<file path="config.mk">
export PLATFORM = ihp-sg13g2
export DESIGN_NAME = imem_fetch_arbiter
export DESIGN_NICKNAME = d
export VERILOG_FILES = /design/src/rtl/y86_imem_pkg.sv /design/src/rtl/imem_rr_arb2.sv /design/src/rtl/imem_fetch_arbiter.sv
export SDC_FILE = /design/constraint.sdc
export NUM_CORES = 1
export LEC_CHECK = 0
export BUFFER_PORTS_ARGS = -buffer_cell sg13g2_buf_2
export CORE_UTILIZATION = 55
export DETAILED_ROUTE_END_ITERATION = 10
export GPL_ROUTABILITY_DRIVEN = 1
export PLACE_DENSITY_LB_ADDON = 0.12
export SLEW_MARGIN = 30
export SYNTH_ARGS = -nofsm -noshare
export SYNTH_HDL_FRONTEND = slang
export SYNTH_SLANG_ARGS = --single-unit
</file>
<file path="constraint.sdc">
create_clock -name clk -period 8.3 [get_ports clk]
set_input_delay 0.415 -clock clk [delete_from_list [all_inputs] [get_ports clk]]
set_output_delay 0.415 -clock clk [all_outputs]
set_load 0.005 [all_outputs]
</file>
<file path="src/rtl/y86_imem_pkg.sv">
// Shared constants and FSM state type for the Y86 instruction-memory fetch path.
package y86_imem_pkg;
   localparam int IMEM_DEPTH       = 256;
   localparam int IMEM_INSTR_BYTES = 10;
   localparam int IMEM_ADDR_W      = 8;
   localparam int IMEM_WINDOW_W    = 8 * IMEM_INSTR_BYTES;

   typedef enum logic [1:0] {
      IDLE = 2'd0,
      READ = 2'd1,
      LAST = 2'd2,
      DONE = 2'd3
   } fetch_state_t;
endpackage

</file>
<file path="src/rtl/imem_rr_arb2.sv">
// Two-request round-robin arbiter; the last-grant bit decides ties.
module imem_rr_arb2 (
   input  logic clk,
   input  logic rst,
   input  logic en,
   input  logic req_fetch,
   input  logic req_ld,
   output logic gnt_fetch,
   output logic gnt_ld
);
   // 1 = fetch was served most recently, so the loader wins the next tie
   logic last_fetch_reg;

   assign gnt_ld    = en && req_ld && (!req_fetch || last_fetch_reg);
   assign gnt_fetch = en && req_fetch && !gnt_ld;

   always_ff @(posedge clk or posedge rst) begin
      if (rst)            last_fetch_reg <= 1'b1;
      else if (gnt_ld)    last_fetch_reg <= 1'b0;
      else if (gnt_fetch) last_fetch_reg <= 1'b1;
   end
endmodule

</file>
<file path="src/rtl/imem_fetch_arbiter.sv">
// Owns the single byte-wide instruction memory port: serves loader writes and
// assembles 10-byte big-endian fetch windows from sequential 1-cycle reads.
module imem_fetch_arbiter
   import y86_imem_pkg::*;
#(
   parameter int MEM_DEPTH   = IMEM_DEPTH,
   parameter int INSTR_BYTES = IMEM_INSTR_BYTES,
   parameter int ADDR_W      = IMEM_ADDR_W
) (
   input  logic                     clk,
   input  logic                     rst,
   input  logic                     fetch_req,
   input  logic [63:0]              fetch_pc,
   output logic [8*INSTR_BYTES-1:0] instr,
   output logic                     instr_valid,
   output logic                     imem_error,
   input  logic                     ld_req,
   input  logic [ADDR_W-1:0]        ld_addr,
   input  logic [7:0]               ld_data,
   output logic                     ld_gnt,
   output logic                     mem_en,
   output logic                     mem_we,
   output logic [ADDR_W-1:0]        mem_addr,
   output logic [7:0]               mem_wdata,
   input  logic [7:0]               mem_rdata,
   output logic                     busy
);
   localparam int          IDX_W     = $clog2(INSTR_BYTES + 1);
   localparam logic [63:0] LAST_ADDR = 64'(MEM_DEPTH - 1);

   fetch_state_t     state_reg;
   logic [IDX_W-1:0] idx_reg;
   logic [63:0]      pc_reg;
   logic             rd_valid_reg;
   logic             instr_valid_reg;
   logic             imem_error_reg;

   logic             arb_en, gnt_fetch, gnt_ld;
   logic             pc_in_range, rd_in_range, oor_load, capture;
   logic [63:0]      byte_addr;
   logic [IDX_W-1:0] cap_idx;

   // Gating with rst keeps every port output quiet while reset is held
   assign arb_en = (state_reg == IDLE) && !rst;

   imem_rr_arb2 u_arb (
      .clk       (clk),
      .rst       (rst),
      .en        (arb_en),
      .req_fetch (fetch_req),
      .req_ld    (ld_req),
      .gnt_fetch (gnt_fetch),
      .gnt_ld    (gnt_ld)
   );

   assign pc_in_range = (fetch_pc <= LAST_ADDR);
   assign byte_addr   = pc_reg + 64'(idx_reg);
   assign rd_in_range = (byte_addr <= LAST_ADDR);
   assign oor_load    = gnt_fetch && !pc_in_range;
   assign capture     = (state_reg == READ) || (state_reg == LAST);
   assign cap_idx     = idx_reg - IDX_W'(1);

   always_comb begin
      mem_en    = 1'b0;
      mem_we    = 1'b0;
      mem_addr  = '0;
      mem_wdata = 8'h00;
      if (gnt_ld) begin
         mem_en    = 1'b1;
         mem_we    = 1'b1;
         mem_addr  = ld_addr;
         mem_wdata = ld_data;
      end else if (gnt_fetch && pc_in_range) begin
         mem_en   = 1'b1;
         mem_addr = fetch_pc[ADDR_W-1:0];
      end else if (state_reg == READ && rd_in_range) begin
         mem_en   = 1'b1;
         mem_addr = byte_addr[ADDR_W-1:0];
      end
   end

   always_ff @(posedge clk or posedge rst) begin
      if (rst) begin
         state_reg       <= IDLE;
         idx_reg         <= '0;
         pc_reg          <= '0;
         rd_valid_reg    <= 1'b0;
         instr_valid_reg <= 1'b0;
         imem_error_reg  <= 1'b0;
      end else begin
         // Remembers whether last cycle's slot came from a real read
         rd_valid_reg <= mem_en && !mem_we;
         case (state_reg)
            IDLE: begin
               instr_valid_reg <= 1'b0;
               if (gnt_fetch) begin
                  pc_reg <= fetch_pc;
                  if (pc_in_range) begin
                     idx_reg        <= IDX_W'(1);
                     imem_error_reg <= 1'b0;
                     state_reg      <= READ;
                  end else begin
                     imem_error_reg  <= 1'b1;
                     instr_valid_reg <= 1'b1;
                     state_reg       <= DONE;
                  end
               end
            end
            READ: begin
               idx_reg <= idx_reg + IDX_W'(1);
               if (idx_reg == IDX_W'(INSTR_BYTES - 1)) state_reg <= LAST;
            end
            LAST: begin
               idx_reg         <= '0;
               instr_valid_reg <= 1'b1;
               state_reg       <= DONE;
            end
            DONE: begin
               instr_valid_reg <= 1'b0;
               state_reg       <= IDLE;
            end
            default: state_reg <= IDLE;
         endcase
      end
   end

   // Slot gi holds byte PC+gi; slot 0 lands in the top byte of instr
   for (genvar gi = 0; gi < INSTR_BYTES; gi++) begin : g_slot
      logic [7:0] byte_reg;
      always_ff @(posedge clk or posedge rst) begin
         if (rst)
            byte_reg <= 8'h00;
         else if (oor_load)
            byte_reg <= 8'h00;
         else if (capture && cap_idx == IDX_W'(gi))
            byte_reg <= rd_valid_reg ? mem_rdata : 8'h00;
      end
      assign instr[(INSTR_BYTES-gi)*8-1 -: 8] = byte_reg;
   end

   assign ld_gnt      = gnt_ld;
   assign instr_valid = instr_valid_reg;
   assign imem_error  = imem_error_reg;
   assign busy        = (state_reg != IDLE);
endmodule

</file>
### Word-level counts from Yosys, hierarchy flattened

Index checks and enable logic that the tools add are counted.

| storage, ports and cells | value |
|---|---|
| flip-flop bits (word level) | 154 |
| input bits | 92 |
| output and inout port bits | 102 |
| logic and storage cells | 124 |

| cells by class | value |
|---|---|
| $add $sub $neg | 3 |
| magnitude comparators | 2 |
| equality and inequality tests | 16 |
| multiplexer cells | 41 |
| reduce and logical (&&, ||, !) cells | 45 |

Operators by type and width:

| cell | count |
|---|---|
| $mux 8 | 25 |
| $le 64x8->1 const B | 2 |
| $add 64x4->64 | 1 |
| $reduce_bool 2->1 | 12 |
| $logic_and 1x1->1 | 19 |
| $eq 4x3->1 const B | 4 |
| $eq 4x4->1 const B | 3 |
| $pmux 4 s3 | 1 |
| $eq 4x2->1 const B | 2 |
| $mux 1 | 8 |
| $mux 4 | 2 |
| $pmux 2 s4 | 1 |
| $mux 2 | 3 |
| $reduce_bool 3->1 | 2 |
| $logic_not 1->1 | 5 |
| $add 4x1->4 const B | 1 |
| $eq 2x2->1 const B | 2 |
| $eq 4x1->1 const B | 1 |
| $logic_not 4->1 | 1 |
| $ne 2x2->1 const B | 2 |
| $reduce_and 2->1 | 2 |
| $sub 4x1->4 const B | 1 |
| $pmux 1 s3 | 1 |
| $reduce_and 3->1 | 1 |
| other kinds (4) | 5 |

### Depth between registers and ports, before layout

Gate-level depths: netlist (run 1).

| logic depth | value |
|---|---|
| depth in word-level cells | 10 |
| gate-level depth with buffers | 12 |
| mapped depth without buffers | 8 |

### Cells and area by module

Synthesis (run 1) repeated with hierarchy kept, for this count alone.

| second synthesis, totals | value |
|---|---|
| cell total of the unflattened synthesis | 739 |
| area total of the unflattened synthesis | 14,594.5 µm² |

By module, submodules not included:

| module | times used | cells each | area each (µm²) | sequential area each (µm²) |
|---|---|---|---|---|
| imem_fetch_arbiter | 1 | 730 | 14,478.4 | 7,495.3 |
| imem_rr_arb2 | 1 | 9 | 116.1 | 49.0 |

### Worst setup path before layout (run 1)

OpenSTA, ideal clock, no wires.

| path | value |
|---|---|
| path type | reg2out |
| from | register pc_reg[12] |
| to | output port mem_en |
| data arrival time | 1.711 ns |
| data required time | 7.885 ns |
| path slack | 6.174 ns |
| cell stages (with the launch flop) | 9 |
| buffers on the path | 0 |
| path through | dfrbpq_1 > nand4_1 > nor4_2 > nand4_1 > nor3_2 > mux2_1 > nor4_2 > nand3_1 > o21ai_1 |

| on the way | value |
|---|---|
| cells in the longest elaborated chain, start to end | 6 |

Ends and longest elaborated chain:

| what | RTL line | RTL |
|---|---|---|
| from (decl) | imem_fetch_arbiter.sv:33 | `logic [63:0] pc_reg;` |
| from (signal assigned) | imem_fetch_arbiter.sv:97 | `pc_reg <= fetch_pc;` |
| $add 64x4->64 | imem_fetch_arbiter.sv:57 | `assign byte_addr = pc_reg + 64'(idx_reg);` |
| $le 64x8->1 | imem_fetch_arbiter.sv:58 | `assign rd_in_range = (byte_addr <= LAST_ADDR);` |
| $logic_and 1x1->1 | imem_fetch_arbiter.sv:76 | `end else if (state_reg == READ && rd_in_range) begin` |
| $mux 1 | imem_fetch_arbiter.sv:76 |  |
| $mux 1 | imem_fetch_arbiter.sv:73 | `end else if (gnt_fetch && pc_in_range) begin` |
| $mux 1 | imem_fetch_arbiter.sv:68 | `if (gnt_ld) begin` |
| to (decl) | imem_fetch_arbiter.sv:21 | `output logic mem_en,` |

Every way passes these cells.

### Worst setup path after layout (run 1)

| path | value |
|---|---|
| from | register pc_reg[28] |
| to | output port mem_addr[5] |

| on the way | value |
|---|---|
| cells in the longest elaborated chain, start to end | 6 |

Ends and longest elaborated chain:

| what | RTL line | RTL |
|---|---|---|
| $add 64x4->64 | imem_fetch_arbiter.sv:57 |  |
| $le 64x8->1 | imem_fetch_arbiter.sv:58 |  |
| $logic_and 1x1->1 | imem_fetch_arbiter.sv:76 |  |
| $mux 8 | imem_fetch_arbiter.sv:76 |  |
| $mux 8 | imem_fetch_arbiter.sv:73 |  |
| $mux 8 | imem_fetch_arbiter.sv:68 |  |
| to (decl) | imem_fetch_arbiter.sv:23 | `output logic [ADDR_W-1:0] mem_addr,` |

Every way passes these cells.

==> flow_summary.toml, run 1 <==
[run_status]
status = "finished, violations left"
violations = "max-fanout violations"

[critical_path]
crit_required_ns = 7.89
worst_r2r_path_depth = 9
crit_path_max_fanout = 8
arrival_ns = 2.64
critical_path_class = "flip-flop to output port"
worstSetupEndpointType = "output port"
ff2ff_setup_slack_ns = 5.99
cp-start-kind = "flip-flop"

[die]
coreArea_um2 = 25500
start_util_pct = 56.1
die_width_um = 196
core.rowCount = 42
die_h_um = 196
io_pins = 194
n_tap_cell = 0
dieArea_um2 = 38500

[routing]
antenna_left = 0
wl_per_cell_um = 32.4
drc_errors = 0
wl_metal4_um = 1430
firstDrtPassIters = 4
routed_wl_um = 33100
wl_metal2_um = 18000
via_per_inst = 6.65
initialDrtViolationCount = 408
vias = 6800
dr_wl_metal3_um = 13600

[placement]
gp_congestion = 0.571
port_buffers = 193
place_hpwl_um = 26100
dp.cells = 967

[clock_tree]
clockBufferDepth = 3
clock_sink_count = 154
cts_resized = 0
ctsHoldBuffers = 0
htreeDepth = 5
root_buffer = "buf_8"
clock_latency_ns = 0.39
cts_tree = "built"
postCtsSetupBuffers = 0
numCtsBuffers = 49
path_clk_slew_ns = 0.02

[synthesis]
synth.distinct_cells = 29
syn_area_um2 = 14300
syn-instance-count = 773
yosys-top-cells-count = "154 x dfrbpq_1, 119 x mux2_1, 68 x nand2_1"
yosys-top-cells-area = "dfrbpq_1 53%, mux2_1 15%, nand2_1 3.4%, nand3_1 3.4%, o21ai_1 2.9%"
seq_area_frac_synth_pct = 52.7
yosys.area.top_type_share_pct = 52.7
synth_area_per_cell_um2 = 18.5
ys_ff_latch = 154
synth_most_common_cell = "dfrbpq_1"
synth_nets = 865
yosysWarningCount = 1
post-synth-top-area-cell = "dfrbpq_1"
yosys_most_used_dff = "dfrbpq_1"

[timing]
relSlewSlack_pct = 69.7
whs_ns = 0.217
clock-skew-final_ns = 0.0349
final_max_slew_viol_count = 0
finalHoldViolCount = 0
setup_viol = 0
timing.final.crit_share_pct = 36.8
period_minus_slack_ns = 3.05
fanout_violations = 1
worstMarginPinSlew_ns = 0.760
tns_ns = 0
max_freq_mhz = 328
rsz0062_at_grt = "no"

[global_route]
overflow = 0
antenna_found_initial = 0
grt_usage_pct = 11.2
grt_pass1_wl_um = 50100
grt_start_max_net_pins = 17
grt_pass1_vias = 6880

[hold_path]
hold_path.class = "input port to flip-flop"
worstHoldPathCells = 3

[final_layout]
fillers = 1174
antenna_cells = 0
drive_gt1_share_pct = 24.2
synthToLayoutAreaGrowth_pct = 22.9
largest_register_ffs = 80
fin_cells = 1022
final_nets = 1110

[pwr]
peakVddDrop_mv = 3.66
power_leakage_nw = 622
power_density_nw_per_um2 = 156

[run]
max_cap_viol_count = 0
cells in the final DEF (no fill, tap or decap), types with 23 or more instances in the layout:
master,synthesis,layout
buf_2,9,193
dfrbpq_1,154,154
mux2_1,119,119
nand2_1,68,68
buf_1,53,63
nand3_1,53,53
o21ai_1,45,45
a21oi_1,44,44
nand4_1,33,33
buf_8,0,33
nor2_1,25,25
nor4_1,23,23
and2_1,23,23
metal layers:
layer	vias up	track usage (%)	part of all wire [%]
Metal5	-	0	0.0060
Metal4	2	0.415	4.3
Metal3	207	16.2	41
Metal2	3208	30.0	55
Metal1	3383	-	-
through the flow:
step / setup WS, ns / total power, mW / util (%) / cell area [µm²]
CTS: 5.27 / 2.74 / 68.9 / 17600
global placement: 5.74 / 1.90 / 62.9 / 16100
global route: 4.94 / 2.85 / 68.9 / 17600
finish: 5.25 / 2.74 / 68.9 / 17600
detailed placement: 5.68 / 1.92 / 62.9 / 16100
floorplan: 5.05 / 1.76 / - / 14300
final timing paths:
check                                       from                     to
min reg2reg                g_slot[3].byte_reg[3]  g_slot[3].byte_reg[3]
max in group asynchronous                    rst             pc_reg[19]
min in group asynchronous                    rst           state_reg[1]
min                                 fetch_pc[40]             pc_reg[40]
max                                   pc_reg[28]            mem_addr[5]
max reg2reg                           pc_reg[28]           rd_valid_reg
worst max-delay path, stage by stage, from the launching register on:
cell and delay [ns]:
dfrbpq_1 0.23, nand4_1 0.33, nor3_2 0.28, nand2_1 0.27, nor4_1 0.24, nand3_1 0.12, a221oi_1 0.22, buf_1 0.20
nand4_1 0.16, o21ai_1 0.11, buf_2 0.10
final cells by class:
| cell class | instances | area (µm²) | area share (%) |
|---|---|---|---|
| Multi-Input combinational cell | 542 | 6220 | 35.4 |
| Clock buffer | 49 | 1500 | 8.55 |
| Sequential cell | 154 | 7540 | 42.9 |
| Inverter | 15 | 81.6 | 0.464 |
| Timing Repair Buffer | 256 | 2210 | 12.6 |
| Clock inverter | 6 | 32.7 | 0.186 |
cells by family (layout without fill, tap and decap cells):
logic type | count (synthesis) | in the layout | synth area share [%]
flops | 154 | 154 | 52.7
simple gates | 292 | 292 | 18.9
buf+inv | 77 | 326 | 3.83
compound gates | 110 | 110 | 7.38
mux | 119 | 119 | 15.1
xor+xnor | 21 | 21 | 2.13
power breakdown:
| part | switching [mW] | total, mW | internal [mW] |
|---|---|---|---|
| Sequential | 0.134 | 1.38 | 1.25 |
| Clock | 0.251 | 0.826 | 0.574 |
| Combinational | 0.269 | 0.538 | 0.269 |
Note: power is estimated with default switching activity, not from simulation.
==> run 2, diff against run 1 <==
- ABC_AREA: not set -> 1
- CORE_UTILIZATION: 55 -> 50
- clock period: 8.3 -> 2.7 ns (I/O delays scaled with it)
==> run 2 against run 1 <==
Effect of this change:
- the run ends with max-fanout violations, negative setup slack unresolved
- cell count grew 30%
- via count grew 16%
- largest power group unchanged
- sequential share of layout area shrank 4.7 points
- count of clock-buffer cells in the layout is the same
- synthesized cell count grew 15%
- total power grew to 3.2 times the previous value
- critical endpoint is now mem_addr[4]
- critical path type unchanged
- die area grew 8.5%
- worst setup slack lost 5.5 ns
- global-route usage grew 0.78 points
- core utilization grew 1.5 points
- synthesized area grew 0.38%
- clock skew shrank 0.029 ns
==> flow_summary.toml, run 2 <==
[pwr]
swShare_pct = 24.9
comb_power_share_pct = 22.7
power_leakage_nw = 682
power_density_nw_per_um2 = 448
pwr-share-seq_pct = 48.5
p_clk_share_pct = 28.8
peakVddDrop_mv = 8.78
p_switching_mw = 2.21
intPower_mw = 6.64

[final_layout]
final_nets = 1414
largest_register_ffs = 80
antenna_cells = 0
fin_util_pct = 70.4
most-common-layout-cells = "196 x buf_2, 178 x nand2_1, 154 x buf_1, 146 x dfrbpq_1, 91 x inv_1"
synthToLayoutAreaGrowth_pct = 37.6
stdcell_area_um2 = 19800
mostFrequentLayoutCell = "buf_2"
drive_gt1_share_pct = 21.9

[global_route]
antenna_found_initial = 0
grt_pass1_vias = 8275
grt_usage_pct = 12.0
grt_start_max_net_pins = 17
grt_pass1_wl_um = 57800
overflow = 0

[synthesis]
synth.distinct_cells = 30
synth-compound-area-share_pct = 7.07
synth_nets = 981
yosys-top-cells-area = "dfrbpq_1 53%, mux2_1 10%, nand2_1 9.3%, o21ai_1 4.5%, nor2_1 4.1%"
synth_most_common_cell = "nand2_1"
ys_ff_latch = 154
yosys.area_share.simple_pct = 22.6
post-synth-top-area-cell = "dfrbpq_1"
yosys-top-cells-count = "184 x nand2_1, 154 x dfrbpq_1, 88 x inv_1"
seq_area_frac_synth_pct = 52.5
syn-instance-count = 889
synth_xor_area_share_pct = 1.92
yosys_most_used_dff = "dfrbpq_1"
synth_area_per_cell_um2 = 16.2
synth_comb_area_leader = "simple AND/OR/NAND/NOR gates"
synth_mux_area_share_pct = 10.4
yosysWarningCount = 1
syn_area_um2 = 14400
yosys.area.top_type_share_pct = 52.5

[critical_path]
arrival_ns = 2.82
critical_path_class = "flip-flop to output port"
cp-start-kind = "flip-flop"
crit_end = "mem_addr[4]"
worstSetupEndpointType = "output port"
reg2reg_to = "rd_valid_reg"
crit_path_max_fanout = 8
r2r-start = "idx_reg[0]"
crit_required_ns = 2.57
startpoint = "idx_reg[0]"
ff2ff_setup_slack_ns = 0.22
worst_r2r_path_depth = 22

[routing]
initialDrtViolationCount = 418
firstDrtPassIters = 5
drc_errors = 0
via_per_inst = 5.94
antenna_left = 0
vias = 7875
dr_wl_metal3_um = 16700
routed_wl_um = 37700
wl_metal2_um = 18400
wl_metal4_um = 2670
wl_per_cell_um = 28.4

[timing]
timing.final.crit_share_pct = 110
relSlewSlack_pct = 88.0
rsz0062_at_grt = "yes"
worstMarginPinSlew_ns = 0.302
finalHoldViolCount = 0
fanout_violations = 1
clock-skew-final_ns = 0.00600
max_freq_mhz = 338
setup_viol = 9
finalWorstSetupSlack_ns = -0.260
period_minus_slack_ns = 2.96
final_max_slew_viol_count = 0

[clock_tree]
clock_sink_count = 154
path_clk_slew_ns = 0.03
root_buffer = "buf_8"
clock_latency_ns = 0.37
numCtsBuffers = 49
htreeDepth = 5
cts_tree = "built"
clockBufferDepth = 3

[run_status]
status = "finished, violations left"
violations = "max-fanout violations, negative setup slack"

[hold_path]
hold_path.class = "input port to flip-flop"

[placement]
placed_area_um2 = 16400
port_buffers = 193
gp_congestion = 0.537
place_hpwl_um = 26400
place_ws_ns = -0.000252

[die]
die_width_um = 204
coreArea_um2 = 28100
dieArea_um2 = 41800
io_pins = 194
start_util_pct = 51.1
n_tap_cell = 0
core.rowCount = 44
die_h_um = 204

[run]
max_cap_viol_count = 0
run 2: cell count changes after synthesis, moves of 12 or more:
cell and delta:
and2_1 -21, nor2_1 +57, nand2_1 +116, mux2_1 -37, a21oi_1 -18, nand3_1 -17
nor2b_1 +13, buf_1 -19, nand4_1 -23, o21ai_1 +27, or2_1 -12, inv_1 +73
run 2: kinds of logic after synthesis:
| family | count (synthesis) |
|---|---|
| multiplexers | 82 |
| flip-flops | 154 |
| AO/OA/AOI/OAI | 109 |
| AND/OR/NAND/NOR | 397 |
| buffers and inverters | 128 |
| XOR/XNOR | 19 |
run 2: layout make-up:
| cell class | instances | area, µm² |
|---|---|---|
| Fill cell | 1253 | 8330 |
| Sequential cell | 154 | 7560 |
| Multi-Input combinational cell | 607 | 6100 |
| Timing Repair Buffer | 422 | 4090 |
| Clock buffer | 49 | 1500 |
| Inverter | 88 | 488 |
| Clock inverter | 6 | 32.7 |
run 2: metal layers:
| metal | track usage, % | share of wire [%] | vias to the layer above |
|---|---|---|---|
| Metal3 | 19.0 | 44 | 325 |
| Metal4 | 1.73 | 7.1 | 4 |
| Metal5 | 0 | 0.027 | - |
| Metal2 | 28.6 | 49 | 3619 |
| Metal1 | - | - | 3927 |
run 2: worst max-delay path, stage by stage, from the launching register on:
cell      delay, ns
dfrbpq_2       0.19
nand2_2        0.06
o21ai_1        0.15
nand2_2        0.10
nand2_2        0.06
nand4_1        0.17
nor3_2         0.13
nand4_1        0.12
buf_4          0.11
nor3_2         0.13
buf_1          0.12
nand3_1        0.08
buf_4          0.12
nor3_2         0.16
nand2_1        0.10
nand2_1        0.05
nand2_1        0.06
nor2_1         0.07
nand2_1        0.07
nor2_2         0.10
buf_8          0.11
nand3_1        0.09
nand2_1        0.05
buf_2          0.08
run 2: timing repair:
item	in CTS	in global routing
endpoints found under the hold margin	67	0
pin swaps	14	20
endpoints found under the setup margin	9	10
setup buffers	83	14
hold buffers	66	0
gates resized for setup	19	19
run 2: worst min-delay path by stage:
| stage | from | end | cells past startpoint |
|---|---|---|---|
| after floorplan | fetch_pc[11] | pc_reg[11] | 2 |
| after global placement | g_slot[5].byte_reg[6] | g_slot[5].byte_reg[6] | 2 |
| after detailed placement | g_slot[5].byte_reg[3] | g_slot[5].byte_reg[3] | 2 |
| after CTS | mem_rdata[2] | g_slot[3].byte_reg[2] | 3 |
| after global routing | mem_rdata[2] | g_slot[3].byte_reg[2] | 3 |
| final | mem_rdata[4] | g_slot[3].byte_reg[4] | 3 |
run 2: power groups by stage:
stage	clock, mW	sequential [mW]	combinational (mW)
6_report	2.55	4.29	2.01
3_5_place_dp	0	4.30	1.65
5_1_grt	2.68	4.35	2.22
4_1_cts	2.56	4.29	1.90
2_1_floorplan	0	4.18	1.19
3_3_place_gp	0	4.30	1.64
run 2: metrics by stage:
| stage | std cells | setup TNS, ns | power, mW | hold WS, ns |
|---|---|---|---|---|
| global route | 1326 | -4.28 | 9.25 | 0.0362 |
| finish | 1326 | -2.24 | 8.85 | 0.0594 |
| CTS | 1325 | -1.35 | 8.75 | 0.0346 |
| floorplan | 889 | 0 | 5.37 | 0.234 |
| detailed placement | 1121 | -0.000252 | 5.95 | 0.284 |
| global placement | 1121 | 0 | 5.94 | 0.278 |
==> run 3, diff against run 2 <==
- SKIP_CTS_REPAIR_TIMING: not set -> 1
==> run 3 against run 2 <==
Effect of this change:
- the flow still finishes with violations (max-fanout violations, negative setup slack)
- largest power group unchanged
- critical path depth unchanged
- wire length fell by 4.7%
- worst setup slack worse by 0.039 ns
- sequential cell count unchanged
- cell count fell by 4.7%
- non-clock buffer count decreased by 62
==> flow_summary.toml, run 3 (synthesized netlist as in run 2, its figures left out) <==
[routing]
vias = 7551
wl_per_cell_um = 28.4
initialDrtViolationCount = 445
routed_wl_um = 35900
antenna_left = 0
firstDrtPassIters = 5
drc_errors = 0
via_per_inst = 5.97

[pwr]
comb_power_share_pct = 20.7
swShare_pct = 24.2
intPower_mw = 6.53
p_switching_mw = 2.09
pwr-share-seq_pct = 49.8
power_density_nw_per_um2 = 447
design_power_total_mw = 8.62
p_clk_share_pct = 29.5
peakVddDrop_mv = 13.0
power_leakage_nw = 704

[die]
die_width_um = 204
core.rowCount = 44
dieArea_um2 = 41800
die_h_um = 204
coreArea_um2 = 28100
n_tap_cell = 0
io_pins = 194
start_util_pct = 51.1

[placement]
place_ws_ns = -0.000252
place_hpwl_um = 26400
port_buffers = 193
placed_area_um2 = 16400
dp.cells = 1121
gp_congestion = 0.537

[clock_tree]
clock_latency_ns = 0.37
root_buffer = "buf_8"
cts_tree = "built"
clock_sink_count = 154
path_clk_slew_ns = 0.02
clockBufferDepth = 3
htreeDepth = 5
numCtsBuffers = 49

[final_layout]
fin_cells = 1264
synthToLayoutAreaGrowth_pct = 34.3
fillers = 1297
seqCellArea_um2 = 7550
fin_util_pct = 68.6
most-common-layout-cells = "195 x buf_2, 180 x nand2_1, 149 x dfrbpq_1, 93 x buf_1, 92 x inv_1"
multi_input_area_um2 = 6080
final_nets = 1352
antenna_cells = 0
stdcell_area_um2 = 19300
largest_register_ffs = 80
drive_gt1_share_pct = 22.4
mostFrequentLayoutCell = "buf_2"

[critical_path]
cp_num_buf_inv = 5
arrival_ns = 2.86
crit_path_frequent_cell = "nand2_1"
worstSetupEndpointType = "output port"
cp.depth = 23
cp_slowest_cell = "dfrbpq_2"
cp_top_family = "simple AND/OR/NAND/NOR gates"
crit_chain = "nor2_2, o21ai_1, nand2_1, nand2_2, nand4_1, nor3_2, nand4_1, buf_4, nor3_2, buf_8, buf_1, nand4_1, nand2_1, nand2_1, nor2_2, nand2_1, nor2_1, nand2_1, nor2_2, buf_8, nand3_1, nand2_1, buf_2"
crit_required_ns = 2.57
crit_path_max_fanout = 8
critical_path_class = "flip-flop to output port"
cp-start-kind = "flip-flop"
max_stage_delay_ns = 0.20
worst_r2r_path_depth = 22

[global_route]
grt_pass1_vias = 7437
grt_pass1_wl_um = 50600
overflow = 0
grt_usage_pct = 10.5
grt_start_max_net_pins = 17
antenna_found_initial = 0

[timing]
whs_ns = 0.0632
tns_ns = -2.52
finalHoldViolCount = 0
relSlewSlack_pct = 84.3
clock-skew-final_ns = 0.00489
timing.final.crit_share_pct = 111
max_freq_mhz = 334
fanout_violations = 1
final_max_slew_viol_count = 0
finalWorstSetupSlack_ns = -0.298
period_minus_slack_ns = 3.00
setup_viol = 9
rsz0062_at_grt = "yes"
worstMarginPinSlew_ns = 0.394

[run_status]
violations = "max-fanout violations, negative setup slack"
status = "finished, violations left"

[hold_path]
hold_path.class = "input port to flip-flop"
worstHoldPathCells = 3

[run]
max_cap_viol_count = 0
[run 3: cell count changes in the layout (fill, tap and decap cells not counted), sizes merged]
cell / delta
buf: -62
[run 3: power groups by stage]
stage	combinational [mW]	sequential [mW]	clock (mW)
5_1_grt	1.99	4.34	2.67
2_1_floorplan	1.19	4.18	0
4_1_cts	1.66	4.28	2.56
6_report	1.78	4.29	2.55
3_3_place_gp	1.64	4.30	0
3_5_place_dp	1.65	4.30	0
[run 3: layer usage]
layer / global-route usage (%) / routed length [µm] / up-vias
Metal1: - / - / 3794
Metal2: 24.0 / 17800 / 3522
Metal3: 18.1 / 16200 / 222
Metal4: 0.405 / 1810 / 13
Metal5: 0 / 61 / -
[run 3: path summary, 6_finish.rpt]
check	slack (ns)	endpoint	start
max in group asynchronous	1.89	pc_reg[36]	rst
hold reg to reg	0.29	g_slot[5].byte_reg[3]	g_slot[5].byte_reg[3]
setup reg to reg	0.20	rd_valid_reg	idx_reg[1]
setup / recovery	-0.30	mem_addr[4]	idx_reg[1]
min in group asynchronous	0.22	g_slot[9].byte_reg[3]	rst
hold / removal	0.06	g_slot[1].byte_reg[0]	mem_rdata[0]
[run 3: worst reg2reg max path, stage by stage (launching register included)]
cell	delay [ns]
dfrbpq_2	0.20
nor2_2	0.04
o21ai_1	0.14
nand2_1	0.10
nand2_2	0.04
nand4_1	0.14
nor3_2	0.14
nand4_1	0.14
buf_4	0.11
nor3_2	0.18
buf_8	0.14
buf_1	0.09
nand4_1	0.11
nand2_1	0.07
nand2_1	0.10
nor2_2	0.08
nand2_1	0.07
nor2_1	0.06
nand2_1	0.09
nor2_2	0.11
buf_8	0.11
nand2_1	0.06
nand2_1	0.03
[run 3: final cells by class]
cell class	count	area share [%]
clock inverter	6	0.169
inverter	88	2.50
multi-input combinational	607	31.5
timing repair buffer	360	18.8
clock buffer	49	7.80
sequential	154	39.2
